==> config.mk <==
export PLATFORM = asap7
export DESIGN_NAME = serial_rx_ctrl
export DESIGN_NICKNAME = d
export VERILOG_FILES = /design/src/rtl/serial_pkg.sv /design/src/rtl/sync2.sv /design/src/rtl/serial_rx_ctrl.sv
export SDC_FILE = /design/constraint.sdc
export NUM_CORES = 1
export LEC_CHECK = 0
export BUFFER_PORTS_ARGS = -buffer_cell BUFx4_ASAP7_75t_R
export CAP_MARGIN = 30
export CORE_ASPECT_RATIO = 0.9
export CORE_MARGIN = 0.5
export CORE_UTILIZATION = 45
export CORNER = WC
export DETAILED_ROUTE_END_ITERATION = 7
export GPL_TIMING_DRIVEN = 1
export PLACE_DENSITY = 0.73
export SYNTH_ARGS = -nofsm -noshare
export SYNTH_HDL_FRONTEND = slang
export SYNTH_HIERARCHICAL = 1
export SYNTH_MINIMUM_KEEP_SIZE = 0
export SYNTH_SLANG_ARGS = --single-unit
export TNS_END_PERCENT = 50
==> constraint.sdc <==
# times in ps, capacitances in fF
create_clock -name clk -period 470 [get_ports clk]
set_input_delay 70.5 -clock clk [delete_from_list [all_inputs] [get_ports clk]]
set_output_delay 70.5 -clock clk [all_outputs]
set_load 0.5 [all_outputs]
==> src/rtl/serial_pkg.sv <==
// serial_pkg: definitions shared by the receive-side serial blocks.
//   rx_state_t     : receive FSM states
//   DATA_BITS_DEF  : default data bits per frame
//   OVERSAMPLE_DEF : default clocks per bit period
//   CNT_W          : width of the BitCounter Count bus
package serial_pkg;

  typedef enum logic [1:0] {
    IDLE  = 2'd0,
    START = 2'd1,
    DATA  = 2'd2,
    BREAK = 2'd3
  } rx_state_t;

  localparam int DATA_BITS_DEF  = 8;
  localparam int OVERSAMPLE_DEF = 8;
  localparam int CNT_W          = 8;

endpackage

==> src/rtl/sync2.sv <==
// sync2: two-flop synchronizer for a single asynchronous bit.
//   clk   : sampling clock
//   reset : synchronous, active-high; both flops load RST_VAL
//   d     : asynchronous input
//   q     : synchronized output, two clocks behind d
module sync2 #(
  parameter logic RST_VAL = 1'b1
) (
  input  logic clk,
  input  logic reset,
  input  logic d,
  output logic q
);

  logic meta;

  always_ff @(posedge clk) begin
    if (reset) begin
      meta <= RST_VAL;
      q    <= RST_VAL;
    end else begin
      meta <= d;
      q    <= meta;
    end
  end

endmodule

==> src/rtl/serial_rx_ctrl.sv <==
// serial_rx_ctrl: receive control FSM for the serial link.
// Oversamples SerIn (start bit, DATA_BITS data bits LSB first, one stop bit),
// assembles the word and drives the BitCounter strobes. The data phase ends
// when the counter's Count reaches DATA_BITS; that sample is the stop bit.
//   clk          : clock, rising edge
//   reset        : synchronous, active-high
//   SerIn        : asynchronous serial line, idle high
//   Count        : BitCounter count (two edges behind the strobes)
//   ClearCounter : one-cycle pulse at a confirmed start bit
//   IncCounter   : one-cycle pulse per captured data bit
//   Data         : last good word, held until the next good frame
//   DataValid    : one-cycle pulse when Data updates
//   FrameError   : one-cycle pulse when the stop bit is sampled low
//   Busy         : high whenever the FSM is not in IDLE
module serial_rx_ctrl
  import serial_pkg::*;
#(
  parameter int DATA_BITS  = DATA_BITS_DEF,
  parameter int OVERSAMPLE = OVERSAMPLE_DEF
) (
  input  logic                 clk,
  input  logic                 reset,
  input  logic                 SerIn,
  input  logic [CNT_W-1:0]     Count,
  output logic                 ClearCounter,
  output logic                 IncCounter,
  output logic [DATA_BITS-1:0] Data,
  output logic                 DataValid,
  output logic                 FrameError,
  output logic                 Busy
);

  localparam int TW = $clog2(OVERSAMPLE);
  localparam logic [TW-1:0]    T_HALF = TW'(OVERSAMPLE/2 - 1);
  localparam logic [TW-1:0]    T_FULL = TW'(OVERSAMPLE - 1);
  localparam logic [CNT_W-1:0] N_BITS = CNT_W'(DATA_BITS);

  logic                 rx;
  rx_state_t            state;
  logic [TW-1:0]        timer;
  logic [DATA_BITS-1:0] shreg;
  logic [DATA_BITS-1:0] shift_nxt;

  sync2 #(.RST_VAL(1'b1)) u_sync (
    .clk   (clk),
    .reset (reset),
    .d     (SerIn),
    .q     (rx)
  );

  // LSB-first line: each new bit enters at the MSB and moves down, so after
  // DATA_BITS shifts the first bit received sits in bit 0.
  if (DATA_BITS > 1) begin : g_shift
    assign shift_nxt = {rx, shreg[DATA_BITS-1:1]};
  end else begin : g_shift1
    assign shift_nxt = rx;
  end

  always_ff @(posedge clk) begin
    if (reset) begin
      state        <= IDLE;
      timer        <= '0;
      shreg        <= '0;
      Data         <= '0;
      ClearCounter <= 1'b0;
      IncCounter   <= 1'b0;
      DataValid    <= 1'b0;
      FrameError   <= 1'b0;
      Busy         <= 1'b0;
    end else begin
      ClearCounter <= 1'b0;
      IncCounter   <= 1'b0;
      DataValid    <= 1'b0;
      FrameError   <= 1'b0;
      timer        <= timer + 1'b1;

      case (state)
        IDLE: begin
          timer <= '0;
          if (!rx) begin
            state <= START;
            Busy  <= 1'b1;
          end
        end

        // Re-check the line half a bit in to reject short glitches.
        START: begin
          if (timer == T_HALF) begin
            timer <= '0;
            if (!rx) begin
              state        <= DATA;
              ClearCounter <= 1'b1;
            end else begin
              state <= IDLE;
              Busy  <= 1'b0;
            end
          end
        end

        // Sampling at mid bit; the counter decides data vs stop. Count has
        // settled well before the next mid-bit sample since OVERSAMPLE >= 4.
        // Returning to IDLE at mid stop bit leaves half a bit of margin to
        // catch a back-to-back start edge.
        DATA: begin
          if (timer == T_FULL) begin
            timer <= '0;
            if (Count < N_BITS) begin
              shreg      <= shift_nxt;
              IncCounter <= 1'b1;
            end else if (Count == N_BITS && rx) begin
              Data      <= shreg;
              DataValid <= 1'b1;
              state     <= IDLE;
              Busy      <= 1'b0;
            end else begin
              // Low stop bit, or an out-of-range count treated the same way.
              FrameError <= 1'b1;
              state      <= BREAK;
            end
          end
        end

        // Wait out a held-low line before looking for a new start bit.
        BREAK: begin
          timer <= '0;
          if (rx) begin
            state <= IDLE;
            Busy  <= 1'b0;
          end
        end

        default: begin
          state <= IDLE;
          Busy  <= 1'b0;
        end
      endcase
    end
  end

endmodule

==> impl_metrics.ini, run 1 <==
[grt]
grt_overflow = 0
grt_max_degree = 22
grt_first_pass_wirelength_um = 432
grt_pass1_vias = 1087
grt_usage = 0.0618

[floorplanning]
dieHeight_um = 7.13
die_area_um2 = 55.7
die_w_um = 7.81
core-area_um2 = 40.1
rows = 22
start_util = 0.468
io_pins = 24

[clock_network]
clockRootBuffer = BUFx2
post-cts-setup-buffer-count = 0
cts_resized = 0
cts.hold.buffers_added = 0
clock_path_buffers = 2
cts.sinks = 28
cts.clk_slew.worst_paths_ps = 68
cts_tree = done
worstSkewPairLatency_ps = 75
cts_made_buffers = 3
htreeDepth = 1

[logic_synthesis]
ys_ff_latch = 28
synth_area_per_cell_um2 = 0.124
syn-num-nets = 162
synth_area_leaders = DFFHQNx1 (43%), OA211x2 (12%), NAND2x1 (7.5%)
ys_seq_area_frac = 0.435
synth.distinct_cells = 27
synthCells = 151
synth.top_cell.area_share = 0.435
synthArstFlopShare = 0
syn_area_um2 = 18.8
yosysWarnings = 33
synthFlopType = DFFHQNx1
yosys-top-cells-count = DFFHQNx1 (28), INVx1 (28), OA211x2 (19)
yosysTopAreaCell = DFFHQNx1

[critical_path]
cp.buffers_inverters = 0
critPathTopFamily = simple AND/OR/NAND/NOR gates
crit_path_max_incr_delay_ps = 117
cp.arrival_ps = 465
critPathSlowestCell = DFFHQNx1
critical_path.endpoint_type = register
reg2regPathDepth = 5
crit_type = reg -> reg
path_cells = OR3x1, OR3x1, OR2x2, NAND2x1, OA211x2
cp.depth = 5
crit_top_cell = OR3x1
cp_data_required_time_ps = 525
startpoint_type = register
path_max_fanout = 8

[sta]
skew_ps = 7.76
layout_min_cycle_time_ps = 410
final_max_slew_viol_count = 0
whs_ps = 15.6
tns_ps = 0
min_period_over_period = 0.872
max_freq_mhz = 2440
final_hold_viol_count = 0
slew_headroom = 0.472
setup_violations = 0
rsz0062_at_grt = no
tightest_slew_ps = 169

[finish]
multi_input_area_um2 = 7.38
layout.nets = 168
ff_latch_area_um2 = 8.16
drive_above_1_share = 0.404
areaGrowthSynthToFinish_pct = 11.1
fin_area_um2 = 20.9
antenna-diode-count = 0
fillers = 214

[drt]
m3_length_um = 115
vias_per_cell = 5.51
drt_first_pass_iters = 4
postRouteAntennaNets = 0
drc = 0
avgRoutedWirePerCell_um = 1.21
num_vias = 1101
m4_length_um = 14
drt_iter0_drc = 30
drt-m2-wl_um = 103
finalWirelength_um = 241
dr.max_layer_used = M5

[min_path]
worstHoldPathCells = 2
hold_class = in -> reg

[placed_design]
gp_congestion = 0.482
dp_hpwl_um = 189
place_area_um2 = 20.5
portBuffers = 23

[power_and_ir_drop]
ir_drop_mv = 1.51
power_density_nw_per_um2 = 4270
p_total_mw = 0.0891
power.leakage_nw = 284

[run_status]
status = complete, no violations

[flow_run]
maxCapViolations = 0
cell usage in the layout (no fill, tap or decap):
| master | synthesis | final |
|---|---|---|
| NAND2x2 | 1 | 1 |
| INVx2 | 1 | 1 |
| OA21x2 | 1 | 1 |
| OR3x1 | 6 | 6 |
| XOR2x2 | 1 | 1 |
| OR5x2 | 1 | 1 |
| OR4x2 | 1 | 1 |
| BUFx4f | 0 | 1 |
| OR2x2 | 2 | 2 |
| NOR2x2 | 1 | 1 |
| NAND2x1 | 16 | 16 |
| BUFx4 | 0 | 23 |
| DFFHQNx1 | 28 | 28 |
| AND3x1 | 3 | 3 |
| AO32x1 | 1 | 1 |
| OR2x4 | 1 | 1 |
| AOI21x1 | 1 | 1 |
| NOR2x1 | 6 | 6 |
| BUFx2 | 18 | 4 |
| AND2x2 | 3 | 3 |
| OA211x2 | 19 | 19 |
| INVx1 | 28 | 28 |
| OR4x1 | 4 | 4 |
| AND4x2 | 1 | 1 |
| XNOR2x2 | 1 | 1 |
| OR2x6 | 1 | 1 |
metrics by stage:
step | utilization | std cells | setup slack (ps)
after floorplan | - | 151 | 41.7
after global placement | 0.512 | 196 | 41.4
after detailed placement | 0.512 | 196 | 37.9
after CTS | 0.520 | 200 | 58.8
after global routing | 0.520 | 200 | 45.8
final | 0.520 | 200 | 60.0
registers in the layout, summed over array words and instances, names as in the netlist, 2 cells and up:
| name | count |
|---|---|
| state | 2 |
| shreg | 8 |
| Data | 8 |
| timer | 3 |
cell families after synthesis:
group	after synthesis	synth area share
XOR/XNOR	2	0.0171
AO/OA/AOI/OAI	22	0.136
flip-flops	28	0.435
buffers and inverters	52	0.172
AND/OR/NAND/NOR	47	0.240
layout make-up:
type	instances	area share
flip-flops and latches	28	0.391
well taps	44	0.0615
repair buffers	24	0.116
clock buffers	4	0.0161
inverters	29	0.0615
multi-input cells	71	0.354
power breakdown:
part           leakage [nW]  internal, mW  switching [mW]
Sequential             72.3        0.0565        0.000987
Combinational           207       0.00451         0.00319
Clock                  4.71       0.00819          0.0155
worst reg2reg max path: cells and delay by family (launching register included):
family          cells  stage delay [ps]
simple gates        4              232
compound gates      1               42
flops               1              117
metal layers:
metal  GRT usage  vias to the layer above
M1             -                      477
M2         0.143                      563
M3         0.116                       50
M4        0.0201                       11
M5        0.0249                        0
M6             0                        0
M7             0                        -
path summary, 6_finish.rpt:
kind / startpoint / to / slack (ps)
hold / removal: reset / timer[2]$_SDFF_PP0_ / 16
setup reg to reg: timer[1]$_SDFF_PP0_ / shreg[6]$_SDFFE_PP0P_ / 60
setup / recovery: timer[1]$_SDFF_PP0_ / shreg[6]$_SDFFE_PP0P_ / 60
hold reg to reg: u_sync/meta$_SDFF_PP1_ / u_sync/q$_SDFF_PP1_ / 75
No activity file was read; power rests on OpenSTA's default activity.
==> run 2, diff against run 1 <==
Clock period 470 ps to 430 ps, I/O delays scaled along.
==> run 2 against run 1 <==
  * Total power increased by 7.8%
  * Setup slack got worse by 20 ps
  * Flip-flop and latch count is the same
  * Global-route usage about the same
  * Via count is 3.2% higher
  * Routed wire length rose by 5.8%
  * Non-clock buffer count grew 3
  * Critical endpoint is now shreg[2]$_SDFFE_PP0P_
  * Core utilization rose by 0.44 points
  * Clock-buffer cell count down 1
  * Cell count grew 1.5%
==> impl_metrics.ini, run 2 (same netlist as run 1, synthesis figures left out) <==
[run_status]
status = complete, no violations

[grt]
grt_overflow = 0
grt_pass1_vias = 1136
grt_max_degree = 22
grt_first_pass_wirelength_um = 440
grt_usage = 0.0619

[sta]
rsz0062_at_grt = no
skew_ps = 10.1
final_max_slew_viol_count = 0
final_hold_viol_count = 0
max_freq_mhz = 2570
setup_violations = 0
tns_ps = 0
tightest_slew_ps = 176
layout_min_cycle_time_ps = 390
min_period_over_period = 0.906
whs_ps = 9.78
slew_headroom = 0.451

[critical_path]
path_max_fanout = 8
r2r-start = timer[2]$_SDFF_PP0_
crit_path_max_incr_delay_ps = 101
cp.arrival_ps = 447
startpoint = timer[2]$_SDFF_PP0_
critPathSlowestCell = DFFHQNx1
startpoint_type = register
cp.buffers_inverters = 0
critPathTopFamily = simple AND/OR/NAND/NOR gates
crit_top_cell = OR3x1
path_cells = OR3x1, OR3x1, OR2x2, NAND2x1, OA211x2
critical_path.endpoint_type = register
cp_data_required_time_ps = 487
crit_type = reg -> reg

[placed_design]
dp_hpwl_um = 201
gp_congestion = 0.485
place_area_um2 = 20.7
portBuffers = 23

[drt]
m3_length_um = 129
finalWirelength_um = 255
drt_iter0_drc = 11
postRouteAntennaNets = 0
num_vias = 1136
m4_length_um = 18
drt_first_pass_iters = 3
drt-m2-wl_um = 101
vias_per_cell = 5.60
drc = 0
avgRoutedWirePerCell_um = 1.26

[floorplanning]
start_util = 0.468
dieHeight_um = 7.13
rows = 22
die_w_um = 7.81
core-area_um2 = 40.1
io_pins = 24
die_area_um2 = 55.7

[power_and_ir_drop]
switching_share = 0.233
ir_drop_mv = 1.74
intPower_mw = 0.0735
comb_power_share = 0.097
power.clock.fraction = 0.252
power.leakage_nw = 287
p_total_mw = 0.0961
switching_power_mw = 0.0223
power_density_nw_per_um2 = 4570
pwr-share-seq = 0.651

[finish]
layout.nets = 171
drive_above_1_share = 0.415
postLayoutCoreUtil = 0.525
antenna-diode-count = 0
fin_area_um2 = 21.0
fillers = 215
most-common-layout-cells = DFFHQNx1 (28), INVx1 (28), BUFx4 (23)
reg_top3 = Data: 8 flops, shreg: 8 flops, timer: 3 flops
areaGrowthSynthToFinish_pct = 12.0

[clock_network]
cts_tree = done
cts.hold.buffers_added = 0
cts_resized = 0
cts_made_buffers = 3
post-cts-setup-buffer-count = 0
htreeDepth = 1
clockRootBuffer = BUFx2
worstSkewPairLatency_ps = 77
cts.clk_slew.worst_paths_ps = 69
cts.sinks = 28
clock_path_buffers = 2

[min_path]
hold_class = in -> reg
min-delay-start = reset

[flow_run]
maxCapViolations = 0
run 2: cell types whose count changed in the layout (fill, tap and decap cells not counted):
cell / before / now
INVx3: 0 / 1
BUFx4f: 1 / 0
BUFx2: 4 / 7
run 2: stage by stage:
stage	setup WS, ps	std cells
2_1_floorplan	1.72	151
3_5_place_dp	1.49	199
5_1_grt	34.3	203
4_1_cts	41.4	203
3_3_place_gp	7.43	199
6_report	40.2	203
run 2: power groups by stage:
| stage | clock network (mW) | registers (mW) | logic (mW) |
|---|---|---|---|
| global route | 0.0261 | 0.0627 | 0.00977 |
| detailed placement | 0 | 0.0651 | 0.00934 |
| floorplan | 0 | 0.0651 | 0.00666 |
| CTS | 0.0248 | 0.0626 | 0.00937 |
| global placement | 0 | 0.0650 | 0.00918 |
| finish | 0.0242 | 0.0625 | 0.00934 |
run 2: worst reg2reg max path, delay by kind of cell, from the launching register on:
family / cells / stage delay, ps
and+or+nand+nor: 4 / 229
DFF: 1 / 101
AOI/OAI and AO/OA: 1 / 42
run 2: cell type report:
type	count	area, um2	area share
clock buffer	3	0.219	0.0104
clock inverter	1	0.0729	0.00347
tap	44	1.28	0.0610
inverter	29	1.28	0.0610
timing repair buffer	27	2.64	0.125
multi-input combinational	71	7.38	0.351
sequential	28	8.16	0.388
run 2: final timing paths:
kind	end	slack, ps	depth (start not counted)
max	shreg[2]$_SDFFE_PP0P_	40	5
min	timer[2]$_SDFF_PP0_	10	2
max reg2reg	shreg[2]$_SDFFE_PP0P_	40	5
min reg2reg	u_sync/q$_SDFF_PP1_	75	1
run 2: layer usage:
layer | track usage | up-vias | part of all wire
M1 | - | 483 | -
M2 | 0.131 | 591 | 0.40
M3 | 0.128 | 51 | 0.51
M4 | 0.0185 | 11 | 0.071
M5 | 0.0233 | 0 | 0.027
M6 | 0 | 0 | 0
M7 | 0 | - | 0
